===== config.mk =====
export PLATFORM = ihp-sg13g2
export DESIGN_NAME = weight_update_mid_seq_flat
export DESIGN_NICKNAME = d
export VERILOG_FILES = /design/src/rtl/weight_update_mid_seq_if.sv /design/src/rtl/weight_update_mid_seq.sv /design/src/flat_wrapper.sv
export SDC_FILE = /design/constraint.sdc
export NUM_CORES = 1
export LEC_CHECK = 0
export BUFFER_PORTS_ARGS = -buffer_cell sg13g2_buf_2
export CORE_MARGIN = 20
export CORE_UTILIZATION = 62
export CTS_CLUSTER_DIAMETER = 150
export DETAILED_ROUTE_END_ITERATION = 6
export HOLD_SLACK_MARGIN = 0.1
export MAX_ROUTING_LAYER = Metal4
export PLACE_DENSITY = 0.8
export SYNTH_ARGS = -nofsm -noshare
export SYNTH_HDL_FRONTEND = slang
export SYNTH_SLANG_ARGS = --single-unit

===== constraint.sdc =====
create_clock -name clk -period 14.4 [get_ports clk]
set_input_delay 1.44 -clock clk [delete_from_list [all_inputs] [get_ports clk]]
set_output_delay 1.44 -clock clk [all_outputs]
set_load 0.005 [all_outputs]

===== src/rtl/weight_update_mid_seq_if.sv =====
// Handshake and data bundle for the sequential hidden-to-output weight updater.
// The master drives step requests and weight loads; the slave owns the weight bank.
interface weight_update_mid_seq_if #(
  parameter int unsigned N_MID = 3,
  parameter int unsigned WIDTH = 16
);
  localparam int unsigned IdxW = (N_MID > 1) ? $clog2(N_MID) : 1;

  logic                   start;
  logic [WIDTH-1:0]       teach;
  logic [WIDTH-1:0]       net_out;
  logic [N_MID*WIDTH-1:0] mid;
  logic                   wr_en;
  logic [IdxW-1:0]        wr_idx;
  logic [WIDTH-1:0]       wr_data;
  logic [N_MID*WIDTH-1:0] weight;
  logic [WIDTH-1:0]       error;
  logic                   busy;
  logic                   done;

  modport master (
    output start, teach, net_out, mid, wr_en, wr_idx, wr_data,
    input  weight, error, busy, done
  );

  modport slave (
    input  start, teach, net_out, mid, wr_en, wr_idx, wr_data,
    output weight, error, busy, done
  );
endinterface


===== src/rtl/weight_update_mid_seq.sv =====
// Sequential hidden-to-output weight updater: latches one error per step, then walks
// the weight bank through a single shared saturating multiply-accumulate, one lane per cycle.
module weight_update_mid_seq #(
  parameter int unsigned N_MID    = 3,
  parameter int unsigned WIDTH    = 16,
  parameter int unsigned FRAC     = 8,
  parameter int unsigned LR_SHIFT = 1
) (
  input logic                    clk,
  input logic                    rst_n,
  weight_update_mid_seq_if.slave bus
);
  localparam int unsigned IdxW = (N_MID > 1) ? $clog2(N_MID) : 1;
  localparam int unsigned W2   = 2 * WIDTH;

  typedef logic signed [W2-1:0] wide_t;
  typedef enum logic [1:0] {StIdle, StCalc, StDone} state_e;

  localparam wide_t MaxW = {{(WIDTH + 1){1'b0}}, {(WIDTH - 1){1'b1}}};
  localparam wide_t MinW = {{(WIDTH + 1){1'b1}}, {(WIDTH - 1){1'b0}}};

  function automatic logic signed [WIDTH-1:0] sat(input wide_t v);
    if (v > MaxW) begin
      return MaxW[WIDTH-1:0];
    end else if (v < MinW) begin
      return MinW[WIDTH-1:0];
    end
    return v[WIDTH-1:0];
  endfunction

  state_e                  state_q;
  logic [IdxW-1:0]         idx_q;
  logic signed [WIDTH-1:0] err_q;
  logic signed [WIDTH-1:0] weight_q [N_MID];
  logic signed [WIDTH-1:0] mid_q    [N_MID];
  logic                    busy_q;
  logic                    done_q;

  logic signed [WIDTH-1:0] teach_s, out_s, mid_sel, w_sel, err_next, delta, w_next;
  wide_t                   prod, shifted;

  assign teach_s  = bus.teach;
  assign out_s    = bus.net_out;
  assign mid_sel  = mid_q[idx_q];
  assign w_sel    = weight_q[idx_q];
  assign err_next = sat(wide_t'(teach_s) - wide_t'(out_s));

  // Full-width product is exact; the arithmetic shift floors toward -inf.
  assign prod     = wide_t'(err_q) * wide_t'(mid_sel);
  assign shifted  = prod >>> (FRAC + LR_SHIFT);
  assign delta    = sat(shifted);
  assign w_next   = sat(wide_t'(w_sel) + wide_t'(delta));

  always_ff @(posedge clk or negedge rst_n) begin
    if (!rst_n) begin
      state_q <= StIdle;
      idx_q   <= '0;
      err_q   <= '0;
      busy_q  <= 1'b0;
      done_q  <= 1'b0;
      for (int k = 0; k < N_MID; k++) begin
        weight_q[k] <= '0;
        mid_q[k]    <= '0;
      end
    end else begin
      case (state_q)
        StIdle: begin
          // A load wins over a step request presented in the same cycle.
          if (bus.wr_en) begin
            if (32'(bus.wr_idx) < N_MID) begin
              weight_q[bus.wr_idx] <= bus.wr_data;
            end
          end else if (bus.start) begin
            for (int k = 0; k < N_MID; k++) begin
              mid_q[k] <= bus.mid[k*WIDTH +: WIDTH];
            end
            err_q   <= err_next;
            idx_q   <= '0;
            busy_q  <= 1'b1;
            state_q <= StCalc;
          end
        end
        StCalc: begin
          weight_q[idx_q] <= w_next;
          if (idx_q == IdxW'(N_MID - 1)) begin
            idx_q   <= '0;
            done_q  <= 1'b1;
            state_q <= StDone;
          end else begin
            idx_q <= idx_q + 1'b1;
          end
        end
        StDone: begin
          done_q  <= 1'b0;
          busy_q  <= 1'b0;
          state_q <= StIdle;
        end
        default: state_q <= StIdle;
      endcase
    end
  end

  for (genvar k = 0; k < N_MID; k++) begin : g_lane
    assign bus.weight[k*WIDTH +: WIDTH] = weight_q[k];
  end

  assign bus.error = err_q;
  assign bus.busy  = busy_q;
  assign bus.done  = done_q;
endmodule


===== src/flat_wrapper.sv =====
// flat-port wrapper written by rule: the top's interface ports become plain ports
module weight_update_mid_seq_flat 
#(
  parameter int unsigned N_MID    = 3,
  parameter int unsigned WIDTH    = 16,
  parameter int unsigned FRAC     = 8,
  parameter int unsigned LR_SHIFT = 1
)
  (clk, rst_n, bus_start, bus_teach, bus_net_out, bus_mid, bus_wr_en, bus_wr_idx, bus_wr_data, bus_weight, bus_error, bus_busy, bus_done);
  weight_update_mid_seq_if #(.N_MID(N_MID), .WIDTH(WIDTH)) bus_i ();
  input logic clk;
  input logic rst_n;
  input wire logic [$bits(bus_i.start)-1:0] bus_start;
  input wire logic [$bits(bus_i.teach)-1:0] bus_teach;
  input wire logic [$bits(bus_i.net_out)-1:0] bus_net_out;
  input wire logic [$bits(bus_i.mid)-1:0] bus_mid;
  input wire logic [$bits(bus_i.wr_en)-1:0] bus_wr_en;
  input wire logic [$bits(bus_i.wr_idx)-1:0] bus_wr_idx;
  input wire logic [$bits(bus_i.wr_data)-1:0] bus_wr_data;
  output wire logic [$bits(bus_i.weight)-1:0] bus_weight;
  output wire logic [$bits(bus_i.error)-1:0] bus_error;
  output wire logic [$bits(bus_i.busy)-1:0] bus_busy;
  output wire logic [$bits(bus_i.done)-1:0] bus_done;
  assign bus_i.start = bus_start;
  assign bus_i.teach = bus_teach;
  assign bus_i.net_out = bus_net_out;
  assign bus_i.mid = bus_mid;
  assign bus_i.wr_en = bus_wr_en;
  assign bus_i.wr_idx = bus_wr_idx;
  assign bus_i.wr_data = bus_wr_data;
  assign bus_weight = bus_i.weight;
  assign bus_error = bus_i.error;
  assign bus_busy = bus_i.busy;
  assign bus_done = bus_i.done;
  weight_update_mid_seq #(.N_MID(N_MID), .WIDTH(WIDTH), .FRAC(FRAC), .LR_SHIFT(LR_SHIFT)) u_core (.clk(clk), .rst_n(rst_n), .bus(bus_i));
endmodule

==> results.md, run 1 <==
Final layout:
- For this run, the post-layout net count is 4082.
- Leaving out fill and tap cells, the most frequent cells in the layout are sg13g2_nand2_1 (471), sg13g2_o21ai_1 (347), sg13g2_xnor2_1 (342).
- The number of inserted diodes is 0.
- The filler cells instantiated in the layout total between 4000 and 5000.
- Leaving out fill and tap cells, the most frequent cell in the layout is sg13g2_nand2_1.
- The growth of design area from synthesis to finish is -1.73%.
- Cells with a size suffix above 1 make up around 6.4% of the layout.

Route:
- After detailed routing, the number of remaining DRC violations is 0.
- After detailed routing, the average wire length per cell comes to around 29 um.
- The remaining number of nets flagged by the antenna check after routing is 0.
- In this run, the number of DRC markers left after iteration 0 of detailed routing was around 2300.
- The via-per-instance ratio is between 7 and 8.
- The detailed-routing iteration count for the pre-antenna-repair pass is 5.
- Across all layers, the routed design uses approximately 29000 vias.
- The total routed wirelength is 114 mm.

Die:
- The initial utilization of the core area, before any placement, comes to 62.7%.
- The die is around 310 um wide.
- The height of the chip is between 300 and 400 um.
- The total I/O pin count is between 150 and 200.
- After floorplanning, the core was sized to cover between 70000 and 80000 um2.
- The site row count is a little over 70.
- The number of well taps is 0.
- The die covers approximately 99000 um2.

Logic synthesis:
- The share of synthesized area in the top cell type comes to 12.3%.
- The cell taking the most area after synthesis is sg13g2_dfrbpq_1.
- The flop and latch count out of synthesis is 118.
- In the synthesized netlist, mux cells make up roughly 4.8% of the area.
- Synthesis produced a little over 4000 cells.
- The combinational family with the most area after synthesis is simple AND/OR/NAND/NOR gates.
- Summing the areas of all xor and xnor instances in the mapped netlist gives approximately 14% of the synthesized area.
- In this run the cell area of the synthesized design comes to around 47000 um2.
- In this run the mean area of a mapped cell was between 10 and 15 um2.
- For this run, the number of Yosys warnings is 1.
- The number of different library cells used by synthesis comes to 39.
- Summing the areas of all compound-gate instances in the mapped netlist gives between 20% and 30% of the synthesized area.
- The fraction of the yosys area taken by sequential cells is between 10% and 20%.
- The most frequently used flop master after synthesis is sg13g2_dfrbpq_1.
- The net count of the mapped netlist is between 4000 and 5000.
- Sorting the synthesized cells by area gives the leading types as sg13g2_dfrbpq_1 (12%), sg13g2_xnor2_1 (11%), sg13g2_nand2_1 (7.3%).
- The synthesized-area fraction occupied by and/or/nand/nor cells is a little under a third.

Run status:
- The run finished, with violations left.
- The final reports fail on fanout limit.

Setup path:
- The kind of capture point of the worst setup path is a flop.
- The kind of start point of the critical path is a flop.
- The worst path arrival time is approximately 8.6 ns.
- In this design, the largest share of critical-path delay is due to compound AO/OA/AOI/OAI gates.
- The total buffers and inverters traversed by the critical path is 10.
- Data on the critical path is required at its endpoint by around 15 ns.
- The largest individual stage delay along the critical path comes from the cell sg13g2_xnor2_1.
- The largest fanout on the critical path is 8.
- The most frequent cell on the critical path is sg13g2_buf_1.
- The critical path is of the flop to flop type.
- The stage delay of the slowest cell on the critical path is between 0.4 and 0.5 ns.

Global route:
- Entering global routing, the biggest net connects 17 pins.
- The first global-routing pass estimated roughly 180 mm of wire.
- The via count of the first global-routing pass is about 27000.
- The global router's overall resource usage is 20.2%.
- The initial antenna violation count is 0.
- The total global routing overflow is 0.

CTS:
- CTS built an H-tree with a depth of 5.
- Clock tree synthesis inserted a total of just under 50 buffers.
- The number of gates resized after cts is 0.
- The count of buffers added by post-CTS timing repair for setup is 0.
- CTS placed an instance of sg13g2_buf_8 at the clock tree root.
- The clock input transition at the sequential cells of the worst setup and hold paths is roughly 0.020 ns.
- The TritonCTS clock tree is built.
- The number of hold buffers added after cts is 0.
- The longest clock path from root to sink contains 3 buffers.
- For the worst-skew pair, the clock arrives at the later sink with an insertion delay of 0.38 ns.
- The clock drives around 120 sinks.

STA:
- The number of endpoints failing setup at the final stage is 0.
- The total negative slack for setup checks is 0 ns.
- Setup repair after global routing left no endpoint under its margin.
- The minimum clock period after layout is between 8 and 9 ns.
- The max-fanout violation count is 1.
- The number of hold violations in the final report was 0.
- The timing-limited maximum frequency is between 100 and 150 MHz.
- Of the available clock period, the critical path in the final layout requires between 50 and 60%.
- The count of pins over their slew limit is 0.
- The tightest slew margin relative to the limit is about 74%.
- The slew of the pin with the lowest slew margin is 0.658 ns.
- The clock skew is 0.0118 ns.

Hold path:
- The path class of the lowest-slack min-delay path is flop to flop.

Placement:
- The count of port buffers added during placement is about 170.
- The congestion estimate from routability-driven global placement came to roughly 0.73.
- The post-DP HPWL is just over 90 mm.

Flow run:
- The max capacitance violation total is 0.
==> path summary, 6_finish.rpt <==
check,slack [ns],endpoint,cells after the start,startpoint
worst min register to register,0.30,u_core.bus.busy$_DFFE_PN0P_,2,u_core.bus.busy$_DFFE_PN0P_
max in group asynchronous,12.10,u_core.mid_q[21]$_DFFE_PN0P_,5,rst_n
min in group asynchronous,1.27,u_core.bus.weight[8]$_DFFE_PN0P_,1,rst_n
worst min-delay path,0.30,u_core.bus.busy$_DFFE_PN0P_,2,u_core.bus.busy$_DFFE_PN0P_
worst max register to register,6.05,u_core.bus.weight[45]$_DFFE_PN0P_,45,u_core.idx_q[1]$_DFFE_PN0P_
worst max-delay path,6.05,u_core.bus.weight[45]$_DFFE_PN0P_,45,u_core.idx_q[1]$_DFFE_PN0P_
==> cells by family (layout without fill, tap and decap cells) <==
logic type,Yosys count,in the layout
AO/OA/AOI/OAI,1026,1026
XOR/XNOR,450,450
buffers and inverters,671,625
flip-flops,118,118
multiplexers,123,123
AND/OR/NAND/NOR,1646,1646
==> tightest hold or removal path: stages (launching register included) <==
cell and delay [ns]:
sg13g2_dfrbpq_1 0.18, sg13g2_a21oi_1 0.05, sg13g2_nor2_1 0.04
==> final cells by class <==
| cell class | count | area (um2) | area share, % |
|---|---|---|---|
| multi-input cells | 3245 | 34400 | 74.8 |
| repair buffers | 480 | 3790 | 8.22 |
| clock buffers | 49 | 1500 | 3.27 |
| clock inverters | 10 | 54.4 | 0.118 |
| flip-flops and latches | 118 | 5780 | 12.6 |
| inverters | 86 | 472 | 1.02 |
==> metrics by stage <==
step | instances | setup WS [ns] | hold WS, ns | util [%] | instance area (um2)
global placement | 3929 | 6.54 | 0.278 | 59.5 | 44500
detailed placement | 3929 | 6.36 | 0.284 | 59.5 | 44500
global route | 3988 | 5.45 | 0.298 | 61.6 | 46000
CTS | 3988 | 6.28 | 0.291 | 61.6 | 46000
finish | 3988 | 6.05 | 0.297 | 61.6 | 46000
floorplan | 4034 | 8.56 | 0.269 | - | 46900
==> synth_stat cells, types with 125 or more instances <==
library cell and number:
sg13g2_nand2_1 471, sg13g2_o21ai_1 347, sg13g2_xnor2_1 342, sg13g2_buf_1 333, sg13g2_a21oi_1 231, sg13g2_nor2_1 202
sg13g2_a22oi_1 192, sg13g2_nand3_1 183, sg13g2_nand4_1 142, sg13g2_and2_1 129, sg13g2_buf_2 128, sg13g2_a221oi_1 125
==> layer usage <==
layer | global-route usage, % | up-vias | part of all wire, % | wire length, um
Metal1 | - | 13932 | - | -
Metal2 | 35.2 | 13289 | 45 | 52000
Metal3 | 23.3 | 1719 | 45 | 51000
Metal4 | 1.29 | 0 | 9.8 | 11200
Metal5 | - | - | 0 | 0
==> flip-flops by register name, summed over array words and instances (netlist names) <==
name               flops
u_core.bus.error      16
u_core.mid_q          48
u_core.state_q         2
u_core.idx_q           2
u_core.bus.done        1
u_core.bus.weight     48
u_core.bus.busy        1
Power of run 1 is not shown: default switching activity piles up to over one toggle a cycle in this logic, so the estimate is an artifact.
==> run 2: changes to the inputs <==
Clock period 14.4 ns to 8.3 ns, I/O delays scaled along.
==> results.md, run 2 (same netlist as run 1, synthesis figures left out) <==
Setup path:
- The startpoint of the most critical register-to-register path is u_core.idx_q[1]$_DFFE_PN0P_.
- The data required time of the worst path is between 8 and 9 ns.
- The number of logic stages on the critical path including buffering is between 40 and 50.
- The kind of capture point of the worst setup path is a flop.
- The worst register-to-register path has a setup slack of 0.55 ns.
- For the worst setup path, the data arrival time is around 8.0 ns.
- The critical path is of the flop to flop type.
- The total buffers and inverters traversed by the critical path is 7.
- The most frequent cell on the critical path is sg13g2_buf_1.
- Of all nets on the critical path, the largest fanout is 8.
- For the worst flop-to-flop path, the logic depth is 42.
- Broken down by cell family, the worst path's largest delay share belongs to compound AO/OA/AOI/OAI gates.
- The stage delay of the slowest cell on the critical path is ~0.43 ns.
- The kind of start point of the critical path is a flop.
- The cell with the largest stage delay on the worst path is sg13g2_a221oi_1.
- The endpoint of the lowest-slack register-to-register path is u_core.bus.weight[11]$_DFFE_PN0P_.

Die:
- The placeable core area is between 70000 and 80000 um2.
- From bottom edge to top edge, the die measures 315 um.
- The design received a total of 0 well taps at floorplan.
- The site row count is a little over 70.
- The total I/O pin count is about 170.
- The total die area is between 90000 and 100000 um2.
- For this configuration, the core starts out at a cell density of 62.7%.
- The die span in x is around 310 um.

STA:
- Setup total negative slack on the finished layout was measured at 0 ns.
- The count of pins over their slew limit is 0.
- The final critical-path share of the clock period is between 90 and 100%.
- The worst hold margin is 0.314 ns.
- The tightest slew margin relative to the limit is between 70% and 80%.
- Subtracting the final worst setup slack from the clock period gives 7.75 ns.
- The max-fanout violation count came to 1.
- The number of hold violations in the final report is 0.
- The slew of the pin with the lowest slew margin is 0.519 ns.
- The number of endpoints failing setup at the final stage is 0.
- The clock skew is slightly above 0.01 ns.
- The timing-limited maximum frequency is approximately 130 MHz.

Final layout:
- Excluding fillers, the count of instances in the completed layout stands at 3996.
- Leaving out fill and tap cells, the most frequent cell in the layout is sg13g2_nand2_1.
- In the layout the commonest cells are sg13g2_nand2_1 (470), sg13g2_o21ai_1 (347), sg13g2_xnor2_1 (342).
- The net total in the final layout is 4090.
- From synthesis to final layout, the design area changed by -1.53%.
- The number of filler instances in the final layout is 4179.
- The share of cells above drive strength 1 is 6.61%.
- The number of antenna diodes in the final layout is 0.

CTS:
- For this design, the sink count on the clock tree is ~120.
- The clock latency on the worst-skew pair is 0.37 ns.
- The TritonCTS clock tree is built.
- Clock-pin slew was measured on the worst setup and hold paths at roughly 0.02 ns.
- In this run the clock root is driven by a sg13g2_buf_8.
- The number of buffers inserted during clock tree synthesis is 49.
- After clock tree synthesis, the flow added hold-fix buffers numbering 0.
- In this run the number of H-tree levels came out at 5.
- The maximum clock path buffer count is 3.

Route:
- Detailed routing placed a total of around 52 mm of wire on Metal3.
- The remaining number of nets flagged by the antenna check after routing is 0.
- The DRC marker count from the first detailed-route iteration is approximately 2800.
- Dividing the detail-routed wire length by the instance count gives ~29 um.
- The number of vias after detailed routing is just under 30000.
- The total length of routed Metal4 wires is about 11 mm.
- The via-per-instance ratio is about 7.3.
- The total routed wirelength is ~120 mm.
- After detailed routing, the number of remaining DRC violations is 0.
- The detailed-routing iteration count for the pre-antenna-repair pass is 5.
- For this block, wires on Metal2 add up to between 50 and 60 mm.

Hold path:
- For hold timing, the worst endpoint is u_core.mid_q[19]$_DFFE_PN0P_.
- The path class of the lowest-slack min-delay path is flop to flop.
- Along the worst hold path, the cell count comes to 1.
- The launch point of the worst hold path is u_core.mid_q[19]$_DFFE_PN0P_.

Run status:
- The run finished, with violations left.
- The checks that failed: fanout limit.

Global route:
- The total global routing overflow is 0.
- The via count of the first global-routing pass is between 20000 and 30000.
- The first global-routing pass estimated about 180 mm of wire.
- The initial antenna violation count is 0.
- The maximum number of pins on one net before global-route repair is 17.
- In the global route stage, overall resource usage came out at 20.4%.

Placement:
- The count of port buffers added during placement is ~170.
- The routability congestion estimate is around 0.77.
- Detailed placement ended at an HPWL of around 92 mm.
- Including well taps, the total number of placed cells is just under 4000.

Flow run:
- The max capacitance violation total is 0.
==> run 2: cell count changes in the layout (fill, tap and decap cells not counted), sizes merged <==
cell	delta
buf	+8
==> run 2: how the worst max path moves through the flow <==
| stage | start | end | slack [ns] |
|---|---|---|---|
| 2_1_floorplan | u_core.idx_q[1]$_DFFE_PN0P_ | u_core.bus.weight[30]$_DFFE_PN0P_ | 2.46 |
| 3_3_place_gp | u_core.idx_q[1]$_DFFE_PN0P_ | u_core.bus.weight[9]$_DFFE_PN0P_ | 0.97 |
| 3_5_place_dp | u_core.idx_q[1]$_DFFE_PN0P_ | u_core.bus.weight[13]$_DFFE_PN0P_ | 0.79 |
| 4_1_cts | u_core.idx_q[1]$_DFFE_PN0P_ | u_core.bus.weight[34]$_DFFE_PN0P_ | 0.65 |
| 5_1_grt | u_core.idx_q[1]$_DFFE_PN0P_ | u_core.bus.weight[9]$_DFFE_PN0P_ | -0.03 |
| 6_report | u_core.idx_q[1]$_DFFE_PN0P_ | u_core.bus.weight[11]$_DFFE_PN0P_ | 0.55 |
==> run 2: metrics by stage <==
step / setup WS (ns) / cell area, um2 / util (%)
2_1_floorplan: 2.46 / 46900 / -
3_3_place_gp: 0.968 / 44500 / 59.5
3_5_place_dp: 0.788 / 44500 / 59.5
4_1_cts: 0.650 / 46000 / 61.6
5_1_grt: -0.0339 / 46100 / 61.7
6_report: 0.551 / 46100 / 61.7
==> run 2: final cells by class <==
class	instances	area, um2	area share (%)
sequential	118	5780	12.5
clock inverter	10	54.4	0.118
multi-input combinational	3245	34500	74.7
inverter	86	472	1.02
timing repair buffer	488	3870	8.38
clock buffer	49	1500	3.26
==> run 2: worst register-to-register path: cells and delay by family (launching register included) <==
family | cells | stage delay (ns)
simple gates | 12 | 1.79
buf+inv | 7 | 1.31
xor+xnor | 5 | 0.91
mux | 2 | 0.47
compound gates | 16 | 2.91
flops | 1 | 0.22
==> run 2: timing repair <==
item | in CTS | in global routing
setup endpoints to repair | 0 | 23
gates resized for setup | 0 | 2
setup buffers | 0 | 8
hold endpoints to repair | 0 | 0
==> run 2: routing by layer <==
layer | up-vias | track usage [%] | part of all wire (%)
Metal5 | - | - | 0
Metal4 | 0 | 0.582 | 9.6
Metal3 | 1802 | 24.1 | 45
Metal2 | 13429 | 35.5 | 45
Metal1 | 13929 | - | -
Power of run 2 is left out for the same reason.
==> run 3: changes to the inputs <==
Clock period 8.3 ns to 7.9 ns, I/O delays scaled along.
==> results.md, run 3 (same netlist as run 1, synthesis figures left out) <==
Final layout:
- In the layout the commonest cells are sg13g2_nand2_1 (470), sg13g2_buf_1 (360), sg13g2_o21ai_1 (347).
- The finished cells cover 46700 um2.
- The most frequent standard cell in the layout excluding fill and tap cells is sg13g2_nand2_1.
- The number of filler instances in the final layout is 4093.
- From synthesis to final layout, the design area changed by -0.279%.
- The share of cells above drive strength 1 is 7.07%.
- The number of inserted diodes is 0.
- After the last flow step, the layout net total stands at ~4200.

Route:
- The DRC marker count from the first detailed-route iteration is 2501.
- The remaining number of nets flagged by the antenna check after routing is 0.
- The total routed wire length on the Metal2 layer is about 52 mm.
- The detailed-routing iteration count for the pre-antenna-repair pass is 5.
- The total length of routed Metal4 wires is 12.3 mm.
- The final layout contains routed wiring with a total length of between 100 and 150 mm.
- In the detailed route, the total length drawn on Metal3 is around 52 mm.
- The routed layout has between 20000 and 30000 vias.
- The via-per-instance ratio is around 7.3.
- In the routed design, unresolved DRC markers number 0.
- The average wire per cell in the routed design is roughly 29 um.

Placement:
- OpenSTA, run right after detailed placement, puts the worst setup slack at ~0.36 ns.
- The count of port buffers added during placement is about 170.
- The routability congestion estimate is ~0.73.
- The post-DP HPWL is 92.7 mm.
- The placed cell area is about 45000 um2.

Setup path:
- Counting cells, the worst reg-to-reg path comes to 43.
- The stage delay of the slowest cell on the critical path is between 0.3 and 0.4 ns.
- STA puts the critical path data arrival time at slightly below 8 ns.
- Of all nets on the critical path, the largest fanout is 8.
- The startpoint of the most critical setup path is u_core.idx_q[1]$_DFFE_PN0P_.
- The critical path contains buffers and inverters numbering 8 combined.
- The critical path start-end classification is flop to flop.
- Following the worst setup path forward leads to its endpoint at u_core.bus.weight[11]$_DFFE_PN0P_.
- The top cell family by delay on the critical path is compound AO/OA/AOI/OAI gates.
- The startpoint identified for the worst register-to-register timing path is u_core.idx_q[1]$_DFFE_PN0P_.
- The cell with the largest stage delay on the worst path is sg13g2_mux2_1.
- The number of logic stages on the critical path including buffering is 43.
- The worst-case register-to-register setup slack is approximately 0.43 ns.
- The worst setup path is captured at a flop.
- The most frequent cell on the critical path is sg13g2_buf_1.
- STA classifies the critical path startpoint as a flop.
- In this run the critical register-to-register path is captured at u_core.bus.weight[11]$_DFFE_PN0P_.
- The data required time of the worst path is 8.13 ns.

Die:
- The floorplan step set the die width to around 310 um.
- The site row count is between 70 and 80.
- The number of well taps is 0.
- The total I/O pin count is about 170.
- The total die area is around 99000 um2.
- The core region is ~75000 um2.
- The die is about 310 um tall.
- The initial standard-cell utilization of the core is around 63%.

CTS:
- The maximum clock path buffer count is 3.
- The number of clock buffers added by TritonCTS is just under 50.
- The later pin in the worst-skew pair is clocked with a latency of 0.37 ns.
- In this run the clock root is driven by a sg13g2_buf_8.
- Clock-pin slew was measured on the worst setup and hold paths at ~0.030 ns.
- The H-tree level count is 5.
- The clock drives approximately 120 sinks.
- The TritonCTS clock tree is built.

STA:
- The number of endpoints failing setup at the final stage is 0.
- Hold timing on the final database bottoms out at a slack of 0.298 ns.
- The slew of the pin with the lowest slew margin is around 0.51 ns.
- The number of hold violations in the final report is 0.
- After layout, the worst path uses between 90% and 100% of the clock period.
- The count of pins over their slew limit is 0.
- Headroom to the max-slew limit came out at roughly four fifths.
- The clock skew is 0.0111 ns.
- The slack of the critical path is 0.428 ns.
- After routing, the total negative slack on setup checks comes to 0 ns.
- The max-fanout violation count is 1.
- Subtracting the final worst setup slack from the clock period gives 7.47 ns.
- The timing-limited maximum frequency is 134 MHz.

Global route:
- The total overflow left after global routing is 0.
- The maximum number of pins on one net before global-route repair is 17.
- The global router's overall resource usage is between 20% and 30%.
- The first-pass GRT wire length is ~180 mm.
- The initial antenna violation count is 0.
- The via count of the first global-routing pass is ~27000.

Run status:
- The checks that failed: fanout limit.
- The flow ran to the end, but the final reports show violations.

Flow run:
- Across the run, the number of max-cap violations was 0.

Hold path:
- The min-delay analysis places its worst path in the category flop to flop.
run 3: layer usage:
metal,vias to the layer above,GRT usage (%),share of wire (%)
Metal1,14074,-,-
Metal2,13562,35.6,45
Metal3,1847,23.8,45
Metal4,0,1.28,11
Metal5,-,-,0
run 3: what timing repair did:
item,in CTS,in global routing
setup endpoints to repair,0,48
setup buffers,0,63
hold buffers,0,0
gates resized for setup,0,6
run 3: area by class of cell:
cell class	instances	area [um2]	area share, %
Clock buffer	49	1500	3.22
Sequential cell	118	5780	12.4
Inverter	86	472	1.01
Multi-Input combinational cell	3245	34500	73.8
Timing Repair Buffer	554	4450	9.53
Clock inverter	10	54.4	0.116
run 3: worst min-delay path by stage:
stage / to / cells after the start / slack [ns] / startpoint
2_1_floorplan: u_core.bus.busy$_DFFE_PN0P_ / 2 / 0.27 / u_core.bus.busy$_DFFE_PN0P_
3_3_place_gp: u_core.bus.busy$_DFFE_PN0P_ / 2 / 0.27 / u_core.bus.busy$_DFFE_PN0P_
3_5_place_dp: u_core.bus.busy$_DFFE_PN0P_ / 2 / 0.28 / u_core.bus.busy$_DFFE_PN0P_
4_1_cts: u_core.bus.done$_DFFE_PN0P_ / 2 / 0.29 / u_core.bus.done$_DFFE_PN0P_
5_1_grt: u_core.bus.done$_DFFE_PN0P_ / 2 / 0.31 / u_core.bus.done$_DFFE_PN0P_
6_report: u_core.bus.done$_DFFE_PN0P_ / 2 / 0.30 / u_core.bus.done$_DFFE_PN0P_
run 3: per-stage QoR:
stage               instances  utilization [%]
floorplan                4034                -
global placement         3940             59.7
detailed placement       3940             59.7
CTS                      3999             61.7
global route             4062             62.5
finish                   4062             62.5
run 3: worst min-delay path, cell delays in order (launching register included):
cell	delay, ns
sg13g2_dfrbpq_1	0.18
sg13g2_inv_1	0.03
sg13g2_a21oi_1	0.05
Power of run 3 is left out for the same reason.
